File: src/rtl/duckhunt_pkg.sv
// Shared definitions for the duck-hunt shot judge: state encoding, sprite and screen geometry.
package duckhunt_pkg;

  typedef enum logic [2:0] {
    S_ACTIVE,
    S_FALL,
    S_FLY,
    S_NEXT,
    S_OVER
  } state_t;

  localparam int unsigned SPRITE_SIZE = 16;
  localparam int unsigned X_W         = 8;
  localparam int unsigned Y_W         = 7;

  localparam logic [1:0] AMMO_MAX = 2'd3;

endpackage

File: src/rtl/hitbox_cmp.sv
// Combinational test of whether the crosshair top-left pixel lies inside the bird sprite box.
module hitbox_cmp
  import duckhunt_pkg::*;
(
  input  logic [X_W-1:0] p_x,
  input  logic [Y_W-1:0] p_y,
  input  logic [X_W-1:0] b_x,
  input  logic [Y_W-1:0] b_y,
  output logic           hit
);

  // One extra bit on the far edges so a bird near the right/bottom border does not wrap.
  logic [X_W:0] x_far;
  logic [Y_W:0] y_far;

  assign x_far = {1'b0, b_x} + (X_W + 1)'(SPRITE_SIZE - 1);
  assign y_far = {1'b0, b_y} + (Y_W + 1)'(SPRITE_SIZE - 1);

  assign hit = (p_x >= b_x) && ({1'b0, p_x} <= x_far) &&
               (p_y >= b_y) && ({1'b0, p_y} <= y_far);

endmodule

File: src/rtl/shot_judge.sv
// Judges shots against the current bird, tracks ammo/hits/score/round and sequences ducks.
// Optional end-of-round perfect bonus is enabled by defining SHOT_JUDGE_BONUS_EN.
module shot_judge
  import duckhunt_pkg::*;
#(
  parameter int unsigned ESCAPE_TICKS    = 256,
  parameter int unsigned DUCKS_PER_ROUND = 10,
  parameter int unsigned HITS_TO_PASS    = 6
) (
  input  logic           clk,
  input  logic           reset_n,
  input  logic           tick,
  input  logic           trigger,
  input  logic [X_W-1:0] p_x,
  input  logic [Y_W-1:0] p_y,
  input  logic [X_W-1:0] b_x,
  input  logic [Y_W-1:0] b_y,
  input  logic           bird_gone,
  output logic           is_shot,
  output logic           escape,
  output logic           out_of_ammo,
  output logic           leave,
  output logic           game_over,
  output logic [3:0]     round,
  output logic [1:0]     ammo,
  output logic [3:0]     hits,
  output logic [7:0]     score
);

  localparam logic [8:0] ESC_LIMIT  = 9'(ESCAPE_TICKS);
  localparam logic [3:0] DUCKS_LAST = 4'(DUCKS_PER_ROUND);
  localparam logic [3:0] HITS_MIN   = 4'(HITS_TO_PASS);

  state_t     state_q;
  logic       trig_q;
  logic [8:0] timer_q;
  logic [3:0] ducks_q;
  logic       hit;
  logic       shot;
  logic [8:0] hit_score;
  logic [8:0] timer_inc;
  logic [3:0] ducks_inc;

  hitbox_cmp u_hitbox (
    .p_x (p_x),
    .p_y (p_y),
    .b_x (b_x),
    .b_y (b_y),
    .hit (hit)
  );

  // Empty gun never counts as a shot, so the tick path still runs that cycle.
  assign shot      = trigger & ~trig_q & (ammo != 2'd0);
  assign hit_score = {1'b0, score} + {5'd0, round} + 9'd1;
  assign timer_inc = timer_q + 9'd1;
  assign ducks_inc = ducks_q + 4'd1;

`ifdef SHOT_JUDGE_BONUS_EN
  logic [8:0] bonus_score;
  assign bonus_score = {1'b0, score} + 9'd10;
`endif

  always_ff @(posedge clk or negedge reset_n) begin
    if (!reset_n) begin
      state_q     <= S_ACTIVE;
      trig_q      <= 1'b0;
      timer_q     <= '0;
      ducks_q     <= '0;
      is_shot     <= 1'b0;
      escape      <= 1'b0;
      out_of_ammo <= 1'b0;
      leave       <= 1'b0;
      game_over   <= 1'b0;
      round       <= 4'd1;
      ammo        <= AMMO_MAX;
      hits        <= '0;
      score       <= '0;
    end else begin
      trig_q <= trigger;
      unique case (state_q)
        S_ACTIVE: begin
          // A shot owns the cycle; a coincident tick (even the expiring one) is dropped.
          if (shot) begin
            ammo <= ammo - 2'd1;
            if (hit) begin
              is_shot <= 1'b1;
              if (hits < DUCKS_LAST) hits <= hits + 4'd1;
              score   <= hit_score[8] ? 8'hFF : hit_score[7:0];
              state_q <= S_FALL;
            end else if (ammo == 2'd1) begin
              out_of_ammo <= 1'b1;
              escape      <= 1'b1;
              state_q     <= S_FLY;
            end
          end else if (tick) begin
            timer_q <= timer_inc;
            if (timer_inc == ESC_LIMIT) begin
              escape  <= 1'b1;
              state_q <= S_FLY;
            end
          end
        end
        S_FALL, S_FLY: begin
          if (bird_gone) begin
            leave   <= 1'b1;
            state_q <= S_NEXT;
          end
        end
        S_NEXT: begin
          leave       <= 1'b0;
          is_shot     <= 1'b0;
          escape      <= 1'b0;
          out_of_ammo <= 1'b0;
          timer_q     <= '0;
          ammo        <= AMMO_MAX;
          ducks_q     <= ducks_inc;
          state_q     <= S_ACTIVE;
          if (ducks_inc == DUCKS_LAST) begin
            if (hits >= HITS_MIN) begin
              if (round != 4'hF) round <= round + 4'd1;
              hits    <= '0;
              ducks_q <= '0;
            end else begin
              game_over <= 1'b1;
              state_q   <= S_OVER;
            end
`ifdef SHOT_JUDGE_BONUS_EN
            if (hits == DUCKS_LAST) score <= bonus_score[8] ? 8'hFF : bonus_score[7:0];
`endif
          end
        end
        S_OVER: game_over <= 1'b1;
        default: state_q <= S_ACTIVE;
      endcase
    end
  end

endmodule
File: config.mk
export PLATFORM = ihp-sg13g2
export DESIGN_NAME = shot_judge
export DESIGN_NICKNAME = d
export VERILOG_FILES = /design/src/rtl/duckhunt_pkg.sv /design/src/rtl/hitbox_cmp.sv /design/src/rtl/shot_judge.sv
export SDC_FILE = /design/constraint.sdc
export NUM_CORES = 1
export LEC_CHECK = 0
export BUFFER_PORTS_ARGS = -buffer_cell sg13g2_buf_2
export CORE_MARGIN = 24
export CORE_UTILIZATION = 40
export CTS_BUF_LIST = sg13g2_buf_4
export CTS_CLUSTER_DIAMETER = 50
export CTS_CLUSTER_SIZE = 4
export DETAILED_ROUTE_END_ITERATION = 8
export GPL_ROUTABILITY_DRIVEN = 0
export GPL_TIMING_DRIVEN = 0
export PLACE_DENSITY = 0.72
export SLEW_MARGIN = 20
export SYNTH_ARGS = -nofsm -noshare
export SYNTH_HDL_FRONTEND = slang
export SYNTH_SLANG_ARGS = --single-unit
File: constraint.sdc
create_clock -name clk -period 4.8 [get_ports clk]
set_input_delay 1.2 -clock clk [delete_from_list [all_inputs] [get_ports clk]]
set_output_delay 1.2 -clock clk [all_outputs]
set_load 0.02 [all_outputs]
File: ihp-sg13g2_excerpts/config.mk
# Some lines of ihp-sg13g2/config.mk
# The design's config.mk overrides what is set with ?=.
export DONT_USE_CELLS += \
sg13g2_lgcp_1 \
sg13g2_sighold \
sg13g2_slgcp_1 \
sg13g2_dfrbp_2
export CORE_MARGIN ?= 17.5
export PLACE_DENSITY ?= 0.65
export MIN_ROUTING_LAYER    ?= Metal2
export MAX_ROUTING_LAYER    ?= Metal5
File: ihp-sg13g2_excerpts/tech.lef
# Some lines of ihp-sg13g2/lef/sg13g2_tech.lef
LAYER Metal1
  TYPE ROUTING ;
  DIRECTION HORIZONTAL ;
  PITCH 0.42 ;
  WIDTH 0.16 ;
END Metal1
LAYER Metal2
  TYPE ROUTING ;
  DIRECTION VERTICAL ;
  PITCH 0.48 ;
  WIDTH 0.20 ;
END Metal2
LAYER Metal3
  TYPE ROUTING ;
  DIRECTION HORIZONTAL ;
  PITCH 0.42 ;
  WIDTH 0.20 ;
END Metal3
LAYER Metal4
  TYPE ROUTING ;
  DIRECTION VERTICAL ;
  PITCH 0.48 ;
  WIDTH 0.20 ;
END Metal4
LAYER Metal5
  TYPE ROUTING ;
  DIRECTION HORIZONTAL ;
  PITCH 0.42 ;
  WIDTH 0.20 ;
END Metal5
# Some lines of ihp-sg13g2/lef/sg13g2_stdcell.lef
SITE CoreSite
  CLASS CORE ;
  SIZE 0.48 BY 3.78 ;
END CoreSite
File: ihp-sg13g2_excerpts/setRC.tcl
# Some lines of ihp-sg13g2/setRC.tcl
# Resistance in kohm and capacitance in pF, per um of wire. Final timing uses extracted values instead.
set_layer_rc -layer Metal2 -resistance 2.53519E-03 -capacitance 1.69121E-04
set_layer_rc -layer Metal3 -resistance 1.54329E-03 -capacitance 1.82832E-04
set_layer_rc -layer Metal4 -resistance 6.31424E-04 -capacitance 1.66454E-04
set_layer_rc -layer Metal5 -resistance 6.84051E-04 -capacitance 8.57431E-05
set_wire_rc -signal -resistance 2.07259E-03 -capacitance 1.73072E-04
set_wire_rc -clock -resistance 2.48603E-03 -capacitance 1.44812E-04
File: ihp-sg13g2_excerpts/cells.lib
/* An excerpt, not the whole library; the values are those that the flow read. Cells: for some kinds
   of gate, the type with the most instances after synthesis. It also covers part of the worst setup
   path after synthesis. Delay tables are given for some arcs of that path. Of an arc's conditions,
   only those that set its delay on the path are kept. The other tables are samples, cut to their
   first index points. Other cells, attributes and tables are omitted. */
/* ihp-sg13g2/lib/sg13g2_stdcell_typ_1p20V_25C.lib */
library (sg13g2_stdcell_typ_1p20V_25C) {
  delay_model : table_lookup;
  capacitive_load_unit (1,pf);
  leakage_power_unit : "1pW";
  time_unit : "1ns";
  voltage_unit : "1V";
  input_threshold_pct_fall : 50;
  input_threshold_pct_rise : 50;
  nom_temperature : 25;
  nom_voltage : 1.2;
  output_threshold_pct_fall : 50;
  output_threshold_pct_rise : 50;
  slew_lower_threshold_pct_fall : 20;
  slew_lower_threshold_pct_rise : 20;
  slew_upper_threshold_pct_fall : 80;
  slew_upper_threshold_pct_rise : 80;
  operating_conditions (sg13g2_stdcell_typ_1p20V_25C) {
    process : 1;
    temperature : 25;
    voltage : 1.2;
  }
  lu_table_template (TIMING_DELAY_7x7ds1) {
    variable_1 : input_net_transition;
    variable_2 : total_output_net_capacitance;
  }
  power_lut_template (passive_POWER_7x1ds1) {
    variable_1 : input_transition_time;
  }
  cell (sg13g2_dfrbpq_1) {
    area : 48.9888;
    cell_leakage_power : 510.516;
    pin (Q) {
      direction : "output";
      function : "IQ";
    }
    pin (CLK) {
      direction : "input";
      capacitance : 0.00276968;
      rise_capacitance : 0.00296935;
      fall_capacitance : 0.00253673;
      internal_power () {
        rise_power (passive_POWER_7x1ds1) {
          index_1 ("0.0186, 0.0966");
          values ( \
            "0.0110468, 0.0106605" \
          );
        }
      }
    }
    pin (D) {
      direction : "input";
      capacitance : 0.00141962;
      rise_capacitance : 0.00140953;
      fall_capacitance : 0.00142972;
    }
    pin (RESET_B) {
      direction : "input";
      capacitance : 0.00508666;
      rise_capacitance : 0.00509659;
      fall_capacitance : 0.00507838;
    }
    ff (IQ,IQN) {
      clear : "RESET_B'";
      clocked_on : "CLK";
      next_state : "D";
    }
  }
  cell (sg13g2_mux2_1) {
    area : 18.144;
    pin (X) {
      direction : "output";
      function : "(!S*A0)+(S*A1)";
      timing () {
        related_pin : "S";
        timing_sense : negative_unate;
        timing_type : combinational;
        when : "(A0 * !A1)";
        cell_fall (TIMING_DELAY_7x7ds1) {
          index_1 ("0.0186, 0.0966, 0.174, 0.3294, 0.6408, 1.263, 2.5074");
          index_2 ("0.001, 0.0234, 0.039, 0.0648, 0.108, 0.18, 0.3");
          values ( \
            "0.138607, 0.204684, 0.240811, 0.299048, 0.395457, 0.555442, 0.821987", \
            "0.171992, 0.237997, 0.274246, 0.332492, 0.428918, 0.58914, 0.855724", \
            "0.193266, 0.259153, 0.295551, 0.353757, 0.450214, 0.610351, 0.876965", \
            "0.223782, 0.289763, 0.326061, 0.384371, 0.480781, 0.640974, 0.90745", \
            "0.268417, 0.334422, 0.370815, 0.429111, 0.525507, 0.685743, 0.952196", \
            "0.330238, 0.396961, 0.433315, 0.491585, 0.588106, 0.748273, 1.01484", \
            "0.412935, 0.481315, 0.517845, 0.576458, 0.672935, 0.833431, 1.0999" \
          );
        }
      }
    }
    pin (A0) {
      direction : "input";
      capacitance : 0.00278055;
      rise_capacitance : 0.00282301;
      fall_capacitance : 0.00273808;
    }
    pin (A1) {
      direction : "input";
      capacitance : 0.00288461;
      rise_capacitance : 0.0029269;
      fall_capacitance : 0.00284232;
    }
    pin (S) {
      direction : "input";
      capacitance : 0.00505031;
      rise_capacitance : 0.00509659;
      fall_capacitance : 0.00500403;
    }
  }
  cell (sg13g2_nand4_1) {
    area : 10.8864;
    pin (Y) {
      direction : "output";
      function : "!(A*B*C*D)";
      timing () {
        related_pin : "C";
        timing_sense : negative_unate;
        timing_type : combinational;
        cell_fall (TIMING_DELAY_7x7ds1) {
          index_1 ("0.0186, 0.0966, 0.174, 0.3294, 0.6408, 1.263, 2.5074");
          index_2 ("0.001, 0.0234, 0.039, 0.0648, 0.108, 0.18, 0.3");
          values ( \
            "0.0791897, 0.257114, 0.379621, 0.581898, 0.920276, 1.48483, 2.42468", \
            "0.10484, 0.287102, 0.410026, 0.612881, 0.951772, 1.51633, 2.45636", \
            "0.122763, 0.31317, 0.436788, 0.639716, 0.978718, 1.5433, 2.48382", \
            "0.149237, 0.359991, 0.487556, 0.692292, 1.03187, 1.59691, 2.53813", \
            "0.184844, 0.43981, 0.57861, 0.793643, 1.13878, 1.70466, 2.64554", \
            "0.231357, 0.56474, 0.728882, 0.968928, 1.3381, 1.91894, 2.86522", \
            "0.305536, 0.750595, 0.96008, 1.24848, 1.67121, 2.30329, 3.28792" \
          );
        }
      }
    }
    pin (A) {
      direction : "input";
      capacitance : 0.00287103;
      rise_capacitance : 0.00290247;
      fall_capacitance : 0.00283958;
    }
    pin (B) {
      direction : "input";
      capacitance : 0.00301034;
      rise_capacitance : 0.00310698;
      fall_capacitance : 0.00291369;
    }
    pin (C) {
      direction : "input";
      capacitance : 0.00302907;
      rise_capacitance : 0.00313842;
      fall_capacitance : 0.00291972;
    }
    pin (D) {
      direction : "input";
      capacitance : 0.00299934;
      rise_capacitance : 0.00312127;
      fall_capacitance : 0.00287742;
    }
  }
  cell (sg13g2_nor2_1) {
    area : 7.2576;
    cell_leakage_power : 82.9235;
    pin (Y) {
      direction : "output";
      function : "!(A+B)";
    }
    pin (A) {
      direction : "input";
      capacitance : 0.00304068;
      rise_capacitance : 0.00301218;
      fall_capacitance : 0.00306918;
    }
    pin (B) {
      direction : "input";
      capacitance : 0.00291906;
      rise_capacitance : 0.00299277;
      fall_capacitance : 0.00284534;
    }
  }
  cell (sg13g2_nor3_2) {
    area : 16.3296;
    pin (Y) {
      direction : "output";
      function : "!(A+B+C)";
      timing () {
        related_pin : "B";
        timing_sense : negative_unate;
        timing_type : combinational;
        cell_rise (TIMING_DELAY_7x7ds1) {
          index_1 ("0.0186, 0.0966, 0.174, 0.3294, 0.6408, 1.263, 2.5074");
          index_2 ("0.001, 0.0468, 0.078, 0.1296, 0.216, 0.36, 0.6");
          values ( \
            "0.0646975, 0.269395, 0.406645, 0.633352, 1.01275, 1.64505, 2.69874", \
            "0.0892436, 0.298488, 0.43628, 0.663492, 1.04352, 1.67575, 2.72967", \
            "0.103805, 0.324675, 0.46273, 0.689967, 1.07028, 1.70316, 2.75697", \
            "0.121817, 0.374676, 0.516109, 0.744561, 1.12484, 1.75806, 2.81241", \
            "0.144463, 0.459076, 0.61494, 0.853322, 1.23753, 1.87139, 2.92623", \
            "0.178861, 0.584793, 0.771326, 1.04058, 1.44919, 2.09473, 3.1501", \
            "0.233236, 0.762208, 1.00207, 1.33103, 1.8054, 2.50736, 3.5984" \
          );
        }
      }
    }
    pin (A) {
      direction : "input";
      capacitance : 0.00575969;
      rise_capacitance : 0.00569391;
      fall_capacitance : 0.00582547;
    }
    pin (B) {
      direction : "input";
      capacitance : 0.0057518;
      rise_capacitance : 0.00575015;
      fall_capacitance : 0.00575344;
    }
    pin (C) {
      direction : "input";
      capacitance : 0.00557185;
      rise_capacitance : 0.00574315;
      fall_capacitance : 0.00540054;
    }
  }
  cell (sg13g2_o21ai_1) {
    area : 9.072;
    cell_leakage_power : 126.64;
    pin (Y) {
      direction : "output";
      function : "!((A1+A2)*B1)";
    }
    pin (A1) {
      direction : "input";
      capacitance : 0.00337155;
      rise_capacitance : 0.00346418;
      fall_capacitance : 0.00327892;
    }
    pin (A2) {
      direction : "input";
      capacitance : 0.0033406;
      rise_capacitance : 0.00352754;
      fall_capacitance : 0.00315366;
    }
    pin (B1) {
      direction : "input";
      capacitance : 0.00320963;
      rise_capacitance : 0.00329962;
      fall_capacitance : 0.00311964;
    }
  }
}
* Yosys cells after proc, flatten, opt, wreduce, memory -nomap -nowiden *
Cells that the tools add are included.

operators by class
  bitwise gates (word level) = 4
  add/sub/neg operators = 9
  equality and inequality tests = 24
  reductions and logical operators = 20
  order comparisons = 6
  muxes and demuxes = 39

operators with widths
  cell                   count
  $mux W4                7
  $mux W3                8
  $ne A2 B2 Y1 const B   11
  $add A9 B1 Y9 const B  2
  $mux W9                2
  $pmux W9 S2            1
  $add A4 B1 Y4 const B  3
  $ne A3 B3 Y1 const B   4
  $pmux W3 S4            1
  $reduce_and A3 Y1      4
  $mux W1                11
  $pmux W1 S2            5
  $reduce_and A5 Y1      2
  $add A8 B4 Y9          1
  $add A8 B4 Y9 const B  1
  $eq A9 B9 Y1 const B   1
  $le A8 B9 Y1           1
  $add A7 B4 Y8 const B  1
  $ge A8 B8 Y1           1
  $le A7 B8 Y1           1
  $mux W8                1
  $ne A4 B4 Y1 const B   2
  $pmux W4 S2            1
  $reduce_and A4 Y1      2
  other kinds (19)       28

storage, ports and cells
  bits of input ports = 35
  logic and storage cells = 115
  output and inout bits = 23
  flip-flop bits (word level) = 40

* Longest topological paths before layout *
  depth in word-level cells = 8
  gate-level depth with buffers = 10
  depth with buffers taken out = 8

* Modules after synthesis *
Synthesis repeated with hierarchy kept, for this count alone.

unflattened totals
  cell total of the unflattened synthesis = 341
  area, all modules = 4884.2 um^2

by module, submodules not included
  module      cells each  area an instance (um^2)  times used  seq. area each (um^2)
  shot_judge  229         3826.5                   1           1959.6
  hitbox_cmp  112         1057.7                   1           0.0

* Worst setup path after synthesis *
No wires, ideal clock.

  path type = input to register
  start = input port b_x[0]
  end = register score[6]
  stages = 9
  slack = 2.263 ns
  data arrival time = 2.417 ns
  setup time = 0.120 ns
  required time = 4.680 ns
  buffers on the path = 1
  path through = nor4_2 > nand3b_1 > mux2_1 > a21oi_2 > o21ai_1 > nor3_2 > buf_8 > nand4_1 > mux2_1

on the way
  word-level cells in the longest chain between the ends = 6
  elaborated cells between the ends (all ways) = 7
  those cells by class = add/sub: 1; order compare: 2; reduce/logical: 4

ends and longest elaborated chain
  what                                   line              source
  from (decl)                            shot_judge.sv:16  input logic [X_W-1:0] b_x,
  $add A8 B4 Y9                          hitbox_cmp.sv:16  assign x_far = {1'b0, b_x} + (X_W + 1)'(SPRITE_SIZE - 1);
  $le A8 B9 Y1                           hitbox_cmp.sv:19  assign hit = (p_x >= b_x) && ({1'b0, p_x} <= x_far) &&
  $logic_and A1 B1 Y1 (*) (2 in series)  hitbox_cmp.sv:19
  $logic_and A1 B1 Y1 (*)                hitbox_cmp.sv:20  (p_y >= b_y) && ({1'b0, p_y} <= y_far);
  $reduce_and A3 Y1 (no line) (*)        -
  to (signal assigned)                   shot_judge.sv:88  score <= hit_score[8] ? 8'hFF : hit_score[7:0];
  to (decl)                              shot_judge.sv:27  output logic [7:0] score

Mark *: on every way between the ends. The rest lies on a longest branch, timed or not.
A chain may end at the register's enable or synchronous reset.

* Final worst setup path *
Same ends and word-level chain as after synthesis.

* Use of the excerpt's cells after synthesis *
cells by type
  library cell      count  area (um^2)
  o21ai_1           45     408.2
  dfrbpq_1          40     1959.6
  nor2_1            34     246.8
  nand4_1           6      65.3
  mux2_1            5      90.7
  nor3_2            3      49.0
  other types (28)  219    2093.5
  total             352    4913.1

* Worst setup path after synthesis, arc by arc *
No wires, ideal clock.

launch
  path type = input to register
  input arrival = 1.2000 ns

arc by arc
  library cell  arc       transitions   slew at the input (ns)  fanout  load (pF)  arc delay (ns)  output arrival (ns)
  nor4_2        A -> Y    fall -> rise  0.0000                  5       0.0145     0.1862          1.3862
  nand3b_1      A_N -> Y  rise -> rise  0.1810                  1       0.0051     0.1230          1.5092
  mux2_1        S -> X    rise -> fall  0.0447                  1       0.0059     0.1641          1.6733
  a21oi_2       A1 -> Y   fall -> rise  0.0436                  1       0.0035     0.0580          1.7313
  o21ai_1       A1 -> Y   rise -> fall  0.0495                  3       0.0146     0.1166          1.8479
  nor3_2        B -> Y    fall -> rise  0.1046                  2       0.0138     0.1496          1.9974
  buf_8         A -> X    rise -> rise  0.1314                  10      0.0299     0.1164          2.1138
  nand4_1       C -> Y    rise -> fall  0.0334                  2       0.0082     0.1412          2.2550
  mux2_1        S -> X    fall -> rise  0.1414                  1       0.0014     0.1621          2.4171

at the end point
  data arrival time = 2.4171 ns
  required time = 4.6804 ns
  slack = 2.2633 ns

==> results.toml <==
[cells_and_area]
drive_above_1_share = 0.181
design.final.nets = 469
insertedDiodeCount = 0
area_growth_pct = 15.2
fillCellCount = 706
final-seq-area_sq_um = 1960
multiInputGateArea_sq_um = 2700
final_design_area_no_fill_sq_um = 5660

[worst_setup_path]
crit_arrival_ps = 2880
end_kind = "register"
startpoint_type = "input pin"
crit_path_max_fanout = 8
critPathRequiredTime_ps = 4910
criticalPathCategory = "input pin to register"
ff2ff_path_depth = 9

[clocking]
clock_tree_from_tritoncts = "done"
clkSinkCount = 40
cts.repair_timing.setup_buffer_count = 0
clk_pin_slew_worst_paths_ps = 40
clock_latency_ps = 230
ctsResizeCount = 0
cts_root_buffer = "buf_4"
cts_buffers = 9
ctsLongestPathBuffers = 2
holdBufCountCts = 0
htree_num_levels = 3

[sta]
fin_crit_sh = 0.578
timing.final.setup_violations = 0
timing.final.crit_period_ps = 2770
clock.fmax_mhz = 361
final_worst_clock_skew_ps = 3.24
slew_headroom = 0.852
tightest_slew_ps = 370
tns_ps = 0
final-hold-violation-count = 0
rsz0062_at_grt = "false"
drv_fanout = 0
number_of_pins_exceeding_their_max_slew_limit_in_the_final_report = 0

[synth]
synth_simple_gate_area_frac = 0.302
yosys_warnings = 1
synth_most_common_cell = "o21ai_1"
synth_comb_area_leader = "simple AND/OR/NAND/NOR gates"
ys_types = 34
post_synth.cell_area_avg_sq_um = 14.0
synth_mux_area_frac = 0.0225
synth_top_cells_by_count = "o21ai_1 (45), dfrbpq_1 (40), nor2_1 (34)"
synth_largest_type_area_fraction = 0.399
yosys.area_share.xor_xnor = 0.0236
synth.cell_area_sq_um = 4910
synth_compound_gate_area_share = 0.201
netlist_top_cells_area = "dfrbpq_1 (40%), o21ai_1 (8.3%), nor2_1 (5.0%), a21oi_1 (4.6%), nand2b_1 (4.1%)"
synth-main-ff-cell = "dfrbpq_1"
net_count_synth = 387
post_synth_inst_count = 352
yosys.area.top_type = "dfrbpq_1"
ys_seq_elements = 40
synth.yosys.seq_area_share = 0.399

[placed_design]
dpl_cell_area_sq_um = 5530
post-dp-hpwl_um = 7900
buffer_ports.inserted = 56

[die]
die_w_um = 159
row_count = 28
die_h_um = 159
core_area_sq_um = 11700
floorplan.io_pins = 58
initial_utilization = 0.420
die-area_sq_um = 25200
tapcell.inserted = 0

[global_route]
grt_first_pass_wirelength_um = 15600
antenna_violations_before_repair = 0
gr-usage-metal4 = 0
grt-ovfl-total = 0
metal3_usage = 0.0823
globalRoutemetal2Util = 0.131
number_of_global_route_vias_before_repair = 2567
maximum_number_of_pins_on_one_net_before_global_route_repair = 9
grt-busiest-layer = "Metal2"
grt.total_usage = 0.0521

[detailed_routing]
detail_route.wl_per_cell_um = 22.8
wirelength_um = 9860
drt-initial-drc-count = 107
via_per_inst = 6.09
drtAntennaViolNets = 0
firstDrtPassIters = 4
dr_total_vias = 2633
remaining_drc_errors = 0

[pwr]
cellLeakagePower_uw = 0.401
irDropWorstVdd_mv = 1.97
power_density_nw_per_um2 = 189

[run]
max_cap_violations = 0

[status]
outcome = "complete, no violations"

[worst_hold_path]
worst_hold_path_type = "register to register"
worst_hold_path.num_cells = 2
==> through the flow <==
step / cells / hold WS [ps] / utilization / power (uW) / setup WS [ps]
2_1_floorplan: 352 / 262 / - / 822 / 2260
3_3_place_gp: 408 / 274 / 0.464 / 916 / 1970
3_5_place_dp: 423 / 276 / 0.473 / 934 / 1780
4_1_cts: 432 / 288 / 0.484 / 1080 / 2020
5_1_grt: 432 / 314 / 0.484 / 1130 / 1870
6_report: 432 / 285 / 0.484 / 1070 / 2030
==> per-layer routing <==
metal | part of all wire | wire length, um
Metal2 | 0.54 | 5370
Metal3 | 0.44 | 4310
Metal4 | 0.018 | 174
Metal5 | 0.00041 | 4
==> path summary, 6_finish.rpt <==
kind	start	slack [ps]	end
min in group asynchronous	reset_n	1290	timer_q[4]
min	ammo[1]	290	ammo[1]
max reg2reg	state_q[2]	2990	score[6]
min reg2reg	ammo[1]	290	ammo[1]
max in group asynchronous	reset_n	3100	ducks_q[3]
max	b_x[0]	2030	score[6]
==> cells in the final DEF (no fill, tap or decap), types with 5 or more instances in the layout <==
cell type  instances
a21o_1            13
a21oi_1           25
a221oi_1           6
a22oi_1            8
and2_1            11
buf_1             19
buf_2             56
buf_4             11
dfrbpq_1          40
inv_1             32
mux2_1             5
nand2_1           21
nand2b_1          22
nand3_1           18
nand4_1            6
nor2_1            34
nor2b_1           14
nor3_1             7
o21ai_1           45
or2_1              6
xnor2_1            5
==> cell families after synthesis <==
group,Yosys count
XOR/XNOR,8
flip-flops,40
AO/OA/AOI/OAI,98
multiplexers,6
buffers and inverters,39
AND/OR/NAND/NOR,161
==> worst max-delay path, cell delays in order <==
cell	delay, ps
buf_2	80
nor4_2	250
nand3b_1	140
mux2_1	170
a21oi_2	60
o21ai_1	150
nor3_2	190
buf_8	120
buf_1	150
nand4_1	200
mux2_1	170
==> flip-flops by register name (all words and copies together) (netlist names) <==
signal       cells
ammo             2
trig_q           1
timer_q          9
score            8
is_shot          1
hits             4
game_over        1
out_of_ammo      1
state_q          3
round            4
escape           1
leave            1
ducks_q          4
==> power by group <==
| part | total [uW] | internal, uW | switching (uW) |
|---|---|---|---|
| clock | 143 | 68.7 | 73.7 |
| combinational | 317 | 133 | 184 |
| sequential | 611 | 556 | 55.1 |
| total | 1070 | 758 | 313 |
==> layout make-up <==
cell class	count	area share
plain buffers	7	0.0144
repair buffers	71	0.109
clock buffers	9	0.0231
inverters	32	0.0308
multi-input cells	273	0.477
flip-flops and latches	40	0.346
(Power assumes the default switching activity.)
